==> config.mk <==
export PLATFORM = ihp-sg13g2
export DESIGN_NAME = uart_top
export DESIGN_NICKNAME = d
export VERILOG_FILES = /design/src/rtl/uart_top.sv
export SDC_FILE = /design/constraint.sdc
export NUM_CORES = 1
export LEC_CHECK = 0
export BUFFER_PORTS_ARGS = -buffer_cell sg13g2_buf_2
export CAP_MARGIN = 15
export CORE_ASPECT_RATIO = 1.75
export CORE_MARGIN = 24
export CORE_UTILIZATION = 50
export CTS_CLUSTER_SIZE = 4
export DETAILED_ROUTE_END_ITERATION = 10
export GPL_TIMING_DRIVEN = 1
export HOLD_SLACK_MARGIN = 0.02
export PLACE_DENSITY_LB_ADDON = 0.2
export SLEW_MARGIN = 20
export SYNTH_ARGS = -nofsm -noshare
export SYNTH_HDL_FRONTEND = slang
export SYNTH_SLANG_ARGS = --single-unit
==> constraint.sdc <==
create_clock -name hwclk -period 1.3 [get_ports hwclk]
set_clock_uncertainty 0.05 [all_clocks]
set_input_delay 0 -clock hwclk [delete_from_list [all_inputs] [get_ports hwclk]]
set_output_delay 0 -clock hwclk [all_outputs]
set_load 0.1 [all_outputs]
==> src/rtl/uart_top.sv <==
// Button-triggered UART greeter: a btn rising edge sends "Hello\r\n" as 8N1 frames on tx.
// tx falls 3 clocks after btn is first sampled high; triggers are dropped (not queued) while busy.
module uart_top #(
  parameter int CLK_FREQ = 12000000,
  parameter int BAUD     = 115200
) (
  input  logic hwclk,
  input  logic rst_n,
  input  logic btn,
  output logic tx,
  output logic led
);

  localparam int CPB = CLK_FREQ / BAUD;
  localparam int CW  = (CPB > 1) ? $clog2(CPB) : 1;
  localparam logic [CW-1:0] BAUD_LAST = CW'(CPB - 1);
  localparam logic [2:0]    LAST_IDX  = 3'd6;

  typedef enum logic [1:0] {TX_IDLE, TX_START, TX_DATA, TX_STOP} tx_state_t;
  typedef enum logic [1:0] {SQ_IDLE, SQ_SEND, SQ_WAIT} sq_state_t;

  function automatic logic [7:0] msg_byte(input logic [2:0] idx);
    case (idx)
      3'd0:    msg_byte = 8'h48;
      3'd1:    msg_byte = 8'h65;
      3'd2:    msg_byte = 8'h6C;
      3'd3:    msg_byte = 8'h6C;
      3'd4:    msg_byte = 8'h6F;
      3'd5:    msg_byte = 8'h0D;
      default: msg_byte = 8'h0A;
    endcase
  endfunction

  // Button synchronizer and rising-edge detector
  logic sync1_q, sync2_q, prev_q;
  logic trig;

  always_ff @(posedge hwclk or negedge rst_n) begin
    if (!rst_n) begin
      sync1_q <= 1'b0;
      sync2_q <= 1'b0;
      prev_q  <= 1'b0;
    end else begin
      sync1_q <= btn;
      sync2_q <= sync1_q;
      prev_q  <= sync2_q;
    end
  end

  assign trig = sync2_q & ~prev_q;

  // Sequencer-to-transmitter handshake
  tx_state_t      tx_state_q;
  sq_state_t      sq_state_q;
  logic [CW-1:0]  baud_q;
  logic [2:0]     bit_q;
  logic [7:0]     shift_q;
  logic           tx_q;
  logic           byte_vld_q;
  logic [7:0]     byte_dat_q;
  logic [2:0]     idx_q;
  logic           led_q;
  logic           tx_rdy;
  logic           byte_acc;
  logic           baud_last;
  logic           byte_done;

  assign tx_rdy    = (tx_state_q == TX_IDLE);
  assign byte_acc  = byte_vld_q & tx_rdy;
  assign baud_last = (baud_q == BAUD_LAST);
  assign byte_done = (tx_state_q == TX_STOP) & baud_last;

  always_ff @(posedge hwclk or negedge rst_n) begin
    if (!rst_n) begin
      tx_state_q <= TX_IDLE;
      baud_q     <= '0;
      bit_q      <= 3'd0;
      shift_q    <= 8'h00;
      tx_q       <= 1'b1;
    end else begin
      case (tx_state_q)
        TX_IDLE: begin
          tx_q   <= 1'b1;
          baud_q <= '0;
          bit_q  <= 3'd0;
          if (byte_vld_q) begin
            shift_q    <= byte_dat_q;
            tx_q       <= 1'b0;
            tx_state_q <= TX_START;
          end
        end
        TX_START: begin
          if (baud_last) begin
            baud_q     <= '0;
            tx_q       <= shift_q[0];
            tx_state_q <= TX_DATA;
          end else begin
            baud_q <= baud_q + CW'(1);
          end
        end
        TX_DATA: begin
          if (baud_last) begin
            baud_q <= '0;
            if (bit_q == 3'd7) begin
              bit_q      <= 3'd0;
              tx_q       <= 1'b1;
              tx_state_q <= TX_STOP;
            end else begin
              // Shift register keeps the next bit at position 1
              bit_q   <= bit_q + 3'd1;
              tx_q    <= shift_q[1];
              shift_q <= {1'b0, shift_q[7:1]};
            end
          end else begin
            baud_q <= baud_q + CW'(1);
          end
        end
        TX_STOP: begin
          tx_q <= 1'b1;
          if (baud_last) begin
            baud_q     <= '0;
            tx_state_q <= TX_IDLE;
          end else begin
            baud_q <= baud_q + CW'(1);
          end
        end
        default: begin
          tx_q       <= 1'b1;
          baud_q     <= '0;
          tx_state_q <= TX_IDLE;
        end
      endcase
    end
  end

  always_ff @(posedge hwclk or negedge rst_n) begin
    if (!rst_n) begin
      sq_state_q <= SQ_IDLE;
      idx_q      <= 3'd0;
      byte_vld_q <= 1'b0;
      byte_dat_q <= 8'h00;
      led_q      <= 1'b0;
    end else begin
      case (sq_state_q)
        SQ_IDLE: begin
          if (trig) begin
            idx_q      <= 3'd0;
            byte_dat_q <= msg_byte(3'd0);
            byte_vld_q <= 1'b1;
            sq_state_q <= SQ_SEND;
          end
        end
        SQ_SEND: begin
          if (byte_acc) begin
            byte_vld_q <= 1'b0;
            sq_state_q <= SQ_WAIT;
            if (idx_q == 3'd0) led_q <= 1'b1;
          end
        end
        SQ_WAIT: begin
          // led drops on the same edge the final stop bit ends
          if (byte_done) begin
            if (idx_q == LAST_IDX) begin
              idx_q      <= 3'd0;
              led_q      <= 1'b0;
              sq_state_q <= SQ_IDLE;
            end else begin
              idx_q      <= idx_q + 3'd1;
              byte_dat_q <= msg_byte(idx_q + 3'd1);
              byte_vld_q <= 1'b1;
              sq_state_q <= SQ_SEND;
            end
          end
        end
        default: begin
          byte_vld_q <= 1'b0;
          led_q      <= 1'b0;
          sq_state_q <= SQ_IDLE;
        end
      endcase
    end
  end

  assign tx  = tx_q;
  assign led = led_q;

endmodule

; ---- Word-level counts from Yosys, hierarchy flattened
; Cells that the tools add are included.
[op_classes]
addsub = 3
eq_ne = 25
mux = 44
bitwise_logic = 5
reduce_logical = 17
[op_table]
columns = op, n
row1 = $mux W8, 6
row2 = $pmux W7 S5, 1
row3 = $pmux W8 S2, 2
row4 = $ne A2 B2 Y1 const B, 12
row5 = $mux W2, 8
row6 = $mux W3, 5
row7 = $pmux W7 S2, 1
row8 = $mux W1, 13
row9 = $eq A3 B3 Y1 const B, 4
row10 = $pmux W3 S2, 2
row11 = $reduce_and A4 Y1, 3
row12 = $reduce_and A5 Y1, 2
row13 = $pmux W2 S4, 1
row14 = $add A7 B1 Y7 const B, 1
row15 = $eq A7 B7 Y1 const B, 1
row16 = $mux W7, 1
row17 = $add A3 B1 Y3 const B, 2
row18 = $eq A2 B2 Y1 const B, 3
row19 = $eq A3 B2 Y1 const B, 2
row20 = $logic_not A3 Y1, 2
row21 = $pmux W1 S3, 2
row22 = $pmux W2 S3, 1
row23 = $reduce_and A3 Y1, 2
row24 = $eq A2 B1 Y1 const B, 2
row25 = other kinds (9), 15
[totals]
ff_bits = 39
input_bits = 3
output_inout_bits = 2
elab_cells = 107

; ---- Longest topological paths before layout
; Gate-level depths: netlist of the first run.
[depth]
ltp_word = 7
mapped_depth = 6
depth_no_buf = 4

; ---- Worst setup path after synthesis of the first run
; Ideal clock, no wire load.
[synth_path]
path_kind = reg2reg
startpoint = register baud_q[5]
endpoint = register shift_q[0]
setup_time_ns = 0.122
arrival_ns = 0.881
t_required_ns = 1.128
setup_slack_ns = 0.247
path_stages_with_launch = 5
n_path_buf = 0
synth_period_minus_slack_ns = 1.053
cell_sequence = dfrbpq_1 -> nor2b_2 -> nand3_1 -> a21oi_2 -> mux2_1
[synth_between]
elab_chain_cells = 3
[synth_lines]
columns = element, line_no
row1 = start: declaration, 55  ; logic [CW-1:0] baud_q;
row2 = start signal: assignment, 98  ; baud_q <= baud_q + CW'(1);
row3 = start signal: assignment, 115  ; baud_q <= baud_q + CW'(1);
row4 = start signal: assignment, 124  ; baud_q <= baud_q + CW'(1);
row5 = $eq A7 B7 Y1, 70  ; assign baud_last = (baud_q == BAUD_LAST);
row6 = $ne A2 B2 Y1 (no line), --
row7 = $reduce_and A4 Y1 (no line), --
row8 = end signal: assignment, 87  ; shift_q <= byte_dat_q;
row9 = end signal: assignment, 112  ; shift_q <= {1'b0, shift_q[7:1]};
row10 = end: declaration, 57  ; logic [7:0] shift_q;
; No other way between the ends.
; A chain may end at the register's enable or synchronous reset.

; ---- Worst setup path in the final report of the first run
[layout_path]
startpoint = register baud_q[5]
endpoint = register shift_q[3]
; The elaborated chain is that of the path after synthesis.

==> flow_summary.toml, run 1 <==
[outcome]
outcome = "completed"

[clocking]
clock_tree.root_cell = "buf_4"
clock_path_buffers = 2
insertion_delay_ns = 0.22
cts_tree = "built"
cts.clk_slew.worst_paths_ns = 0.04
cts_buffers = 9
clock_sinks = 36
ctsHtreeMaxLevel = 3

[critical_path]
cp_top_family = "simple AND/OR/NAND/NOR gates"
crit_path_max_incr_delay_ns = 0.24
r2r_end = "shift_q[3]$_DFFE_PN0P_"
arrival_ns = 1.28
cp_max_fo = 6
slowest_stage = "dfrbpq_1"
r2r_cells = 5
crit_chain = "nor2b_2, buf_1, nand3_1, a21oi_2, mux2_1"
startpoint = "baud_q[5]$_DFF_PN0_"
critical_path_class = "flip-flop to flip-flop"
rrSetupSlack_ns = 0.07
r2r-start = "baud_q[5]$_DFF_PN0_"
start_kind = "flip-flop"
cp-end-kind = "flip-flop"
worstPathRequired_ns = 1.35
crit_buf_inv = 1

[detailed_routing]
drt-metal2-wl_um = 3300
highest_layer = "Metal4"
drc = 0
vias = 1483
wl_metal3_um = 2010
vias_per_cell = 6.23
dr_wl_metal4_um = 61
drt_iter0_markers = 74
routed_wl_um = 5370
wl_per_cell_um = 22.6
first_pass_iters = 4
route.antenna.remaining_nets = 0

[sta]
whs_ns = 0.149
slew_headroom_pct = 89.8
finalCritPeriodShare_pct = 94.7
finalSetupViolCount = 0
drv_slew = 0
worstMarginPinSlew_ns = 0.255
drv_fanout = 0
final_hold_viol_count = 0
fmax_mhz = 812
min_period_ns = 1.23

[worst_hold_path]
hold_path.class = "flip-flop to flip-flop"
hold_start = "sync1_q$_DFF_PN0_"
worstHoldPathCells = 0
holdPathEnd = "sync2_q$_DFF_PN0_"

[finish]
fillers = 370
final_layout_size_suffix_gt1_share_pct = 8.82
diodes = 0
nets = 239
areaGrowthSynthToFinish_pct = 8.87

[placement]
io_buffers = 4
post-dp-hpwl_um = 4000
gp_congestion = 0.464

[synthesis]
yosysWarningCount = 1
synth.largest_area_cell = "dfrbpq_1"
synthTopCellsByArea = "dfrbpq_1 (50%), mux2_1 (9.3%), nand2_1 (3.7%)"
ys_ff_latch = 36
syn_inst = 202
synth_ff_type = "dfrbpq_1"
synth_top_area_share_pct = 50.4
seq_area_frac_synth_pct = 50.4
ys_types = 31
syn_avg_cell_area_um2 = 17.3
syn-num-nets = 205
syn-cell-area_um2 = 3500

[grt]
grt_pass1_wl_um = 8830
grt_pass1_vias = 1471
track_usage_pct = 4.51
grt_remaining_overflow = 0
antenna_found_initial = 0
grt_max_degree = 9

[floorplanning]
initial_core_util_pct = 52.5
num_rows = 28
dieArea_um2 = 17600
fp.dieW_um = 111
core_area_um2 = 6660
io_pins = 5
die_y_um = 159
nWellTaps = 0

[flow_run]
drv_cap = 0

[pwr]
p_per_area_nw_per_um2 = 732
power.total_mw = 2.79
ir_drop_mv = 6.81
leakage_nw = 194
through the flow:
| stage | utilization, % | setup slack [ns] | TNS, ns | instance area [um2] | std cells |
|---|---|---|---|---|---|
| after floorplan | - | 0.247 | 0 | 3500 | 202 |
| after global placement | 53.7 | 0.123 | 0 | 3580 | 217 |
| after detailed placement | 53.7 | 0.0947 | 0 | 3580 | 217 |
| after CTS | 56.5 | 0.0691 | 0 | 3760 | 232 |
| after global routing | 57.2 | -0.00248 | -0.00248 | 3810 | 238 |
| final | 57.2 | 0.0688 | 0 | 3810 | 238 |
how the worst max path moves through the flow:
stage,to,depth (start not counted)
3_3_place_gp,tx$_DFFE_PN1P_,6
6_report,shift_q[3]$_DFFE_PN0P_,5
2_1_floorplan,shift_q[0]$_DFFE_PN0P_,4
4_1_cts,tx$_DFFE_PN1P_,6
3_5_place_dp,tx$_DFFE_PN1P_,6
5_1_grt,tx$_DFFE_PN1P_,6
report_power, final:
group          switching, mW  total (mW)  internal (mW)
Clock                  0.250       0.513          0.262
Sequential            0.0955        1.82           1.72
Combinational          0.255       0.458          0.203
Total                  0.601        2.79           2.19
worst reg2reg max path: stages, from the launching register on:
cell and delay, ns:
dfrbpq_1 0.24, nor2b_2 0.17, buf_1 0.09, nand3_1 0.15, a21oi_2 0.21, mux2_1 0.21
registers in the layout (all words and copies together) (netlist names):
| register | cells |
|---|---|
| idx_q | 3 |
| byte_dat_q | 6 |
| baud_q | 7 |
| bit_q | 3 |
| prev_q | 1 |
| shift_q | 7 |
| tx_state_q | 2 |
| sq_state_q | 2 |
| sync1_q | 1 |
| tx | 1 |
| sync2_q | 1 |
| led | 1 |
| byte_vld_q | 1 |
layout by cell type, fill, tap and decap left out:
cell,count
dfrbpq_1,36
buf_1,24
nand2_1,18
mux2_1,18
nor2_1,13
o21ai_1,13
and2_1,13
inv_1,11
a21oi_1,11
nand3_1,11
nand2b_1,9
buf_4,9
buf_2,7
nor2b_1,5
nand4_1,5
and3_1,4
nor2b_2,3
and4_1,3
xor2_1,3
or2_1,3
nand3b_1,2
xnor2_1,2
or3_1,2
nor3_1,2
a22oi_1,2
a21o_1,2
dlygate4sd3_1,2
nor2_2,1
nor4_1,1
a21oi_2,1
a221oi_1,1
or4_1,1
per-layer routing:
| layer | global-route usage [%] | vias up |
|---|---|---|
| Metal5 | 0 | - |
| Metal4 | 0 | 0 |
| Metal3 | 6.37 | 14 |
| Metal2 | 12.3 | 677 |
| Metal1 | - | 792 |
synth_stat cells (3+ instances only):
cell type and n:
a21oi_1 11, and2_1 13, and3_1 4, and4_1 3, buf_1 4, buf_2 4, dfrbpq_1 36, inv_1 7
mux2_1 18, nand2_1 18, nand2b_1 9, nand3_1 11, nand4_1 5, nor2_1 13, nor2b_1 5, nor2b_2 3
o21ai_1 13, or2_1 3, xor2_1 3
cells by family after synthesis:
group	synth area share [%]
buffers and inverters	4.31
and+or+nand+nor	25.4
xor gates and xnor gates	2.08
DFF	50.4
AOI/OAI and AO/OA	8.40
muxes	9.34
final cells by class:
type / count / area [um2] / area share, %
clock buffers: 9 / 131 / 3.43
clock inverters: 4 / 21.8 / 0.572
inverters: 7 / 38.1 / 1.00
multi-input cells: 149 / 1580 / 41.6
flip-flops and latches: 36 / 1760 / 46.3
repair buffers: 33 / 270 / 7.10
timing repair:
action	CTS	global route
gates resized for setup	0	1
setup buffers	0	6
hold buffers	2	0
endpoints found under the setup margin	0	4
endpoints found under the hold margin	5	0
Note: power is estimated with default switching activity, not from simulation.
==> run 2: changes to the inputs <==
--- a/config.mk
+++ b/config.mk
@@ -5,9 +5,9 @@
 export SDC_FILE = /design/constraint.sdc
 export NUM_CORES = 1
 export LEC_CHECK = 0
+export ABC_AREA = 1
 export BUFFER_PORTS_ARGS = -buffer_cell sg13g2_buf_2
 export CAP_MARGIN = 15
-export CORE_ASPECT_RATIO = 1.75
 export CORE_MARGIN = 24
 export CORE_UTILIZATION = 50
 export CTS_CLUSTER_SIZE = 4
==> run 2 against run 1 <==
Global-route usage down 0.20 points; final cell count is 2.9% lower; critical path depth rose by 3; combinational power is 130% higher; core utilization grew 0.23 points; non-clock buffer count is 10 lower; clock power decreased by 1%; first-iteration DRC count is 51% higher; worst hold slack worse by 0.00069 ns; total power increased by 33%; critical path type unchanged; largest power group unchanged; highest routed layer is now Metal5.
==> flow_summary.toml, run 2 <==
[outcome]
outcome = "completed"

[synthesis]
synth_most_common_cell = "nand2_1"
synth_top_area_share_pct = 57.5
ys_types = 25
synth.largest_area_cell = "dfrbpq_1"
syn_avg_cell_area_um2 = 15.5
ys_ff_latch = 36
ys_top_cells_by_count = "nand2_1 (37), dfrbpq_1 (36), inv_1 (26), o21ai_1 (26), nor2_1 (23)"
seq_area_frac_synth_pct = 57.5
yosysWarningCount = 1
syn-num-nets = 201
syn_inst = 198
synthTopCellsByArea = "dfrbpq_1 (57%), nand2_1 (8.8%), o21ai_1 (7.7%)"
synth_ff_type = "dfrbpq_1"
syn-cell-area_um2 = 3070

[pwr]
ir_drop_mv = 7.08
leakage_nw = 169
power_frac_clock_pct = 13.7
internal_power_mw = 2.64
power.share.switching_pct = 28.7
power.switching_mw = 1.06
p_per_area_nw_per_um2 = 1090
p_seq_share_pct = 57.7
combPwrFrac_pct = 28.7

[floorplanning]
nWellTaps = 0
io_pins = 5
die_y_um = 126
dieArea_um2 = 16000
initial_core_util_pct = 51.9
num_rows = 20
fp.dieW_um = 126
core_area_um2 = 5910

[sta]
drv_fanout = 0
worstMarginPinSlew_ns = 0.235
min_period_ns = 1.18
finalSetupViolCount = 0
drv_slew = 0
rsz0062_at_grt = "false"
finalCritPeriodShare_pct = 90.4
final_hold_viol_count = 0
fmax_mhz = 851
setup_tns_ns = 0
slew_headroom_pct = 90.6

[detailed_routing]
drc = 0
vias_per_cell = 5.87
route.antenna.remaining_nets = 0
vias = 1357
wl_per_cell_um = 19.3
drt_iter0_markers = 112
first_pass_iters = 4
routed_wl_um = 4470

[critical_path]
crit_path_max_incr_delay_ns = 0.21
start_kind = "flip-flop"
critical_path_class = "flip-flop to flip-flop"
arrival_ns = 1.21
crit_chain = "nand2_2, nor2b_2, and2_1, nand2_1, nand2_1, nand2_1, buf_4, o21ai_1"
crit_buf_inv = 1
cp_top_family = "simple AND/OR/NAND/NOR gates"
slowest_stage = "dfrbpq_1"
worstPathRequired_ns = 1.33
cp_max_fo = 8
crit_top_cell = "nand2_1"
cp-end-kind = "flip-flop"

[grt]
antenna_found_initial = 0
grt_remaining_overflow = 0
grt_max_degree = 9
grt_pass1_wl_um = 7650
grt_pass1_vias = 1353
track_usage_pct = 4.31
grtUsagemetal3_pct = 6.25
grt_util_metal2_pct = 11.6
busiest_layer = "Metal2"
metal4_usage_pct = 0.0590

[clocking]
clock_sinks = 36
cts_tree = "built"
ctsHtreeMaxLevel = 3
cts.clk_slew.worst_paths_ns = 0.04
insertion_delay_ns = 0.22
clock_tree.root_cell = "buf_4"
clock_path_buffers = 2
cts_buffers = 9

[placement]
io_buffers = 4
gp_congestion = 0.457
post-dp-hpwl_um = 3350

[finish]
final_cell_mix = "nand2_1 (37), dfrbpq_1 (36), inv_1 (30)"
final_common_cell = "nand2_1"
final_layout_size_suffix_gt1_share_pct = 9.52
areaGrowthSynthToFinish_pct = 10.7
diodes = 0
fillers = 338
nets = 232
utilization_pct = 57.4
top_regs = "baud_q (7), shift_q (7), byte_dat_q (6)"

[worst_hold_path]
hold_path.class = "flip-flop to flip-flop"

[flow_run]
drv_cap = 0
## run 2: cell types whose count changed in the layout (fill, tap and decap cells not counted), sizes merged, moves of 6 or more
cell and delta:
o21ai +13, and2 -11, buf -10, mux2 -18, nand2 +21, nand3 -6, nor2 +10, nor3 +6
inv +20
## run 2: worst paths after layout
kind                                      from                endpoint  slack, ns  cells past startpoint
max in group asynchronous                rst_n  shift_q[0]$_DFFE_PN0P_       0.56                      3
min in group asynchronous                rst_n    idx_q[1]$_DFFE_PN0P_       0.33                      2
hold / removal               sync1_q$_DFF_PN0_       sync2_q$_DFF_PN0_       0.15                      0
setup / recovery           baud_q[0]$_DFF_PN0_  shift_q[4]$_DFFE_PN0P_       0.12                      8
setup reg to reg           baud_q[0]$_DFF_PN0_  shift_q[4]$_DFFE_PN0P_       0.12                      8
hold reg to reg              sync1_q$_DFF_PN0_       sync2_q$_DFF_PN0_       0.15                      0
## run 2: kinds of logic after synthesis
group / synth area share (%)
AND/OR/NAND/NOR: 25.4
AO/OA/AOI/OAI: 10.8
flip-flops: 57.5
buffers and inverters: 5.85
XOR/XNOR: 0.473
## run 2: per-stage QoR
stage / hold slack, ns / setup slack [ns] / power [mW] / area (um2) / cells
finish: 0.149 / 0.125 / 3.70 / 3400 / 231
detailed placement: 0.0417 / 0.102 / 3.17 / 3190 / 215
global placement: 0.0429 / 0.138 / 3.13 / 3190 / 215
global route: 0.162 / 0.00545 / 3.94 / 3400 / 231
floorplan: -0.0178 / 0.219 / 2.90 / 3070 / 198
CTS: 0.152 / 0.0800 / 3.69 / 3380 / 230
## run 2: cell type report
| type | instances | area [um2] | share of cell area, % |
|---|---|---|---|
| clock buffer | 9 | 131 | 3.85 |
| multi-input combinational | 132 | 1130 | 33.2 |
| timing repair buffer | 23 | 203 | 5.98 |
| sequential | 36 | 1760 | 51.9 |
| inverter | 27 | 149 | 4.38 |
| clock inverter | 4 | 21.8 | 0.641 |
## run 2: routing by layer
layer	wire length, um	share of wire (%)
Metal2	2510	56
Metal3	1750	39
Metal4	196	4.4
Metal5	4	0.090
## run 2: timing repair
item,in CTS,in global routing
hold endpoints to repair,4,0
setup buffers,0,1
gates resized for setup,0,4
endpoints found under the setup margin,0,7
hold buffers,2,0
## run 2: power groups by stage
| stage | Clock, mW | Sequential [mW] | Combinational (mW) |
|---|---|---|---|
| 5_1_grt | 0.572 | 2.16 | 1.21 |
| 4_1_cts | 0.528 | 2.13 | 1.03 |
| 2_1_floorplan | 0 | 2.16 | 0.744 |
| 3_3_place_gp | 0 | 2.14 | 0.992 |
| 6_report | 0.507 | 2.13 | 1.06 |
| 3_5_place_dp | 0 | 2.15 | 1.02 |
==> run 3: changes to the inputs <==
--- a/config.mk
+++ b/config.mk
@@ -10,6 +10,7 @@
 export CAP_MARGIN = 15
 export CORE_MARGIN = 24
 export CORE_UTILIZATION = 50
+export CTS_BUF_LIST = sg13g2_buf_16
 export CTS_CLUSTER_SIZE = 4
 export DETAILED_ROUTE_END_ITERATION = 10
 export GPL_TIMING_DRIVEN = 1
==> run 3 against run 2 <==
Combinational power about the same; non-clock buffer count decreased by 1; count of clock-buffer cells in the layout stayed put; core utilization increased by 4.4 points; clock power increased to 2.7 times the previous value; worst hold slack got worse by 0.12 ns; total power rose by 24%; sequential share of layout area down 3.7 points; die area did not move; via count is 0.66% lower; final area is 7.6% higher; final cell count decreased by 0.43%; largest power group unchanged.
==> flow_summary.toml, run 3 (same netlist as run 2, synthesis figures left out) <==
[clocking]
ctsHtreeMaxLevel = 3
insertion_delay_ns = 0.16
cts_buffers = 9
clock_tree.root_cell = "buf_16"
cts.clk_slew.worst_paths_ns = 0.02
clock_path_buffers = 2
clock_sinks = 36
cts_tree = "built"

[detailed_routing]
routed_wl_um = 4530
drc = 0
vias_per_cell = 5.86
first_pass_iters = 4
drt_iter0_markers = 167
drt-metal2-wl_um = 2610
dr_wl_metal4_um = 152
wl_per_cell_um = 19.7
vias = 1348
wl_metal3_um = 1770
route.antenna.remaining_nets = 0

[placement]
gp_congestion = 0.457
post-place-ws_ns = 0.102
dpl_cell_area_um2 = 3190
post-dp-hpwl_um = 3350
io_buffers = 4
placed_cells = 215

[grt]
grt_max_degree = 9
grt_pass1_wl_um = 7820
grt_remaining_overflow = 0
antenna_found_initial = 0
grt_pass1_vias = 1363
track_usage_pct = 4.38

[sta]
worstMarginPinSlew_ns = 0.234
fin_ws_ns = 0.130
min_period_ns = 1.17
whs_ns = 0.0321
rsz0062_at_grt = "false"
drv_slew = 0
finalCritPeriodShare_pct = 90.0
slew_headroom_pct = 90.7
setup_tns_ns = 0
fmax_mhz = 855
drv_fanout = 0
finalSetupViolCount = 0
final_hold_viol_count = 0

[finish]
diodes = 0
nets = 231
stdcell_count = 230
final_cell_mix = "nand2_1 (37), dfrbpq_1 (36), inv_1 (30)"
fillers = 310
final_common_cell = "nand2_1"
utilization_pct = 61.8
final_layout_size_suffix_gt1_share_pct = 9.13
top_regs = "baud_q (7), shift_q (7), byte_dat_q (6)"
fin_area_um2 = 3660
regArea_um2 = 1760
areaGrowthSynthToFinish_pct = 19.2
multi_input_area_um2 = 1130

[critical_path]
start_kind = "flip-flop"
r2r_end = "byte_dat_q[5]$_DFFE_PN0P_"
arrival_ns = 1.15
worstPathRequired_ns = 1.28
cp-end-kind = "flip-flop"
critical_path_class = "flip-flop to flip-flop"
cp_max_fo = 8
rrSetupSlack_ns = 0.13
r2r_cells = 7
r2r-start = "baud_q[0]$_DFF_PN0_"

[flow_run]
drv_cap = 0

[pwr]
leakage_nw = 164
p_per_area_nw_per_um2 = 1250
ir_drop_mv = 7.06
power.total_mw = 4.58

[floorplanning]
initial_core_util_pct = 51.9
dieArea_um2 = 16000
io_pins = 5
num_rows = 20
core_area_um2 = 5910
die_y_um = 126
fp.dieW_um = 126
nWellTaps = 0

[outcome]
outcome = "completed"

[worst_hold_path]
hold_path.class = "input port to asynchronous set/reset pin"
[run 3: cell types whose count changed in the layout (fill, tap and decap cells not counted)]
| cell | delta |
|---|---|
| dlygate4sd3_1 | -1 |
| buf_1 | +1 |
| buf_2 | -1 |
| buf_4 | -9 |
| buf_16 | +9 |
[run 3: worst max path at each step]
| stage | start | endpoint | slack (ns) | cells after the start |
|---|---|---|---|---|
| global placement | baud_q[0]$_DFF_PN0_ | byte_dat_q[5]$_DFFE_PN0P_ | 0.14 | 7 |
| floorplan | tx_state_q[0]$_DFFE_PN0P_ | byte_dat_q[2]$_DFFE_PN0P_ | 0.22 | 7 |
| detailed placement | baud_q[0]$_DFF_PN0_ | byte_dat_q[5]$_DFFE_PN0P_ | 0.10 | 7 |
| global route | baud_q[0]$_DFF_PN0_ | byte_dat_q[3]$_DFFE_PN0P_ | 0.005 | 7 |
| CTS | baud_q[0]$_DFF_PN0_ | byte_dat_q[5]$_DFFE_PN0P_ | 0.08 | 7 |
| finish | baud_q[0]$_DFF_PN0_ | byte_dat_q[5]$_DFFE_PN0P_ | 0.13 | 7 |
[run 3: worst max-delay path, cell delays in order, from the launching register on]
cell	delay [ns]
dfrbpq_1	0.20
nand2_2	0.07
nor2b_2	0.10
nand3_1	0.15
nand2_2	0.06
nand3_1	0.15
buf_2	0.16
o21ai_1	0.10
[run 3: cell type report]
class                           count  share of cell area, %
Sequential cell                    36                   48.2
Multi-Input combinational cell    132                   30.9
Clock buffer                        9                   11.2
Timing Repair Buffer               22                   5.06
Inverter                           27                   4.07
Clock inverter                      4                  0.596
[run 3: power breakdown]
group | switching, mW | internal [mW]
Combinational | 0.678 | 0.376
Sequential | 0.137 | 2.00
Clock | 0.372 | 1.01
[run 3: what timing repair did]
action	CTS	global route
setup endpoints to repair	0	7
hold endpoints to repair	1	0
setup buffers	0	1
hold buffers	1	0
resized for setup	0	3
[run 3: routing by layer]
metal / vias up / part of all wire (%) / track usage, %
Metal5: - / 0 / 0
Metal2: 583 / 58 / 11.9
Metal4: 0 / 3.4 / 0.0885
Metal1: 729 / - / -
Metal3: 36 / 39 / 6.27
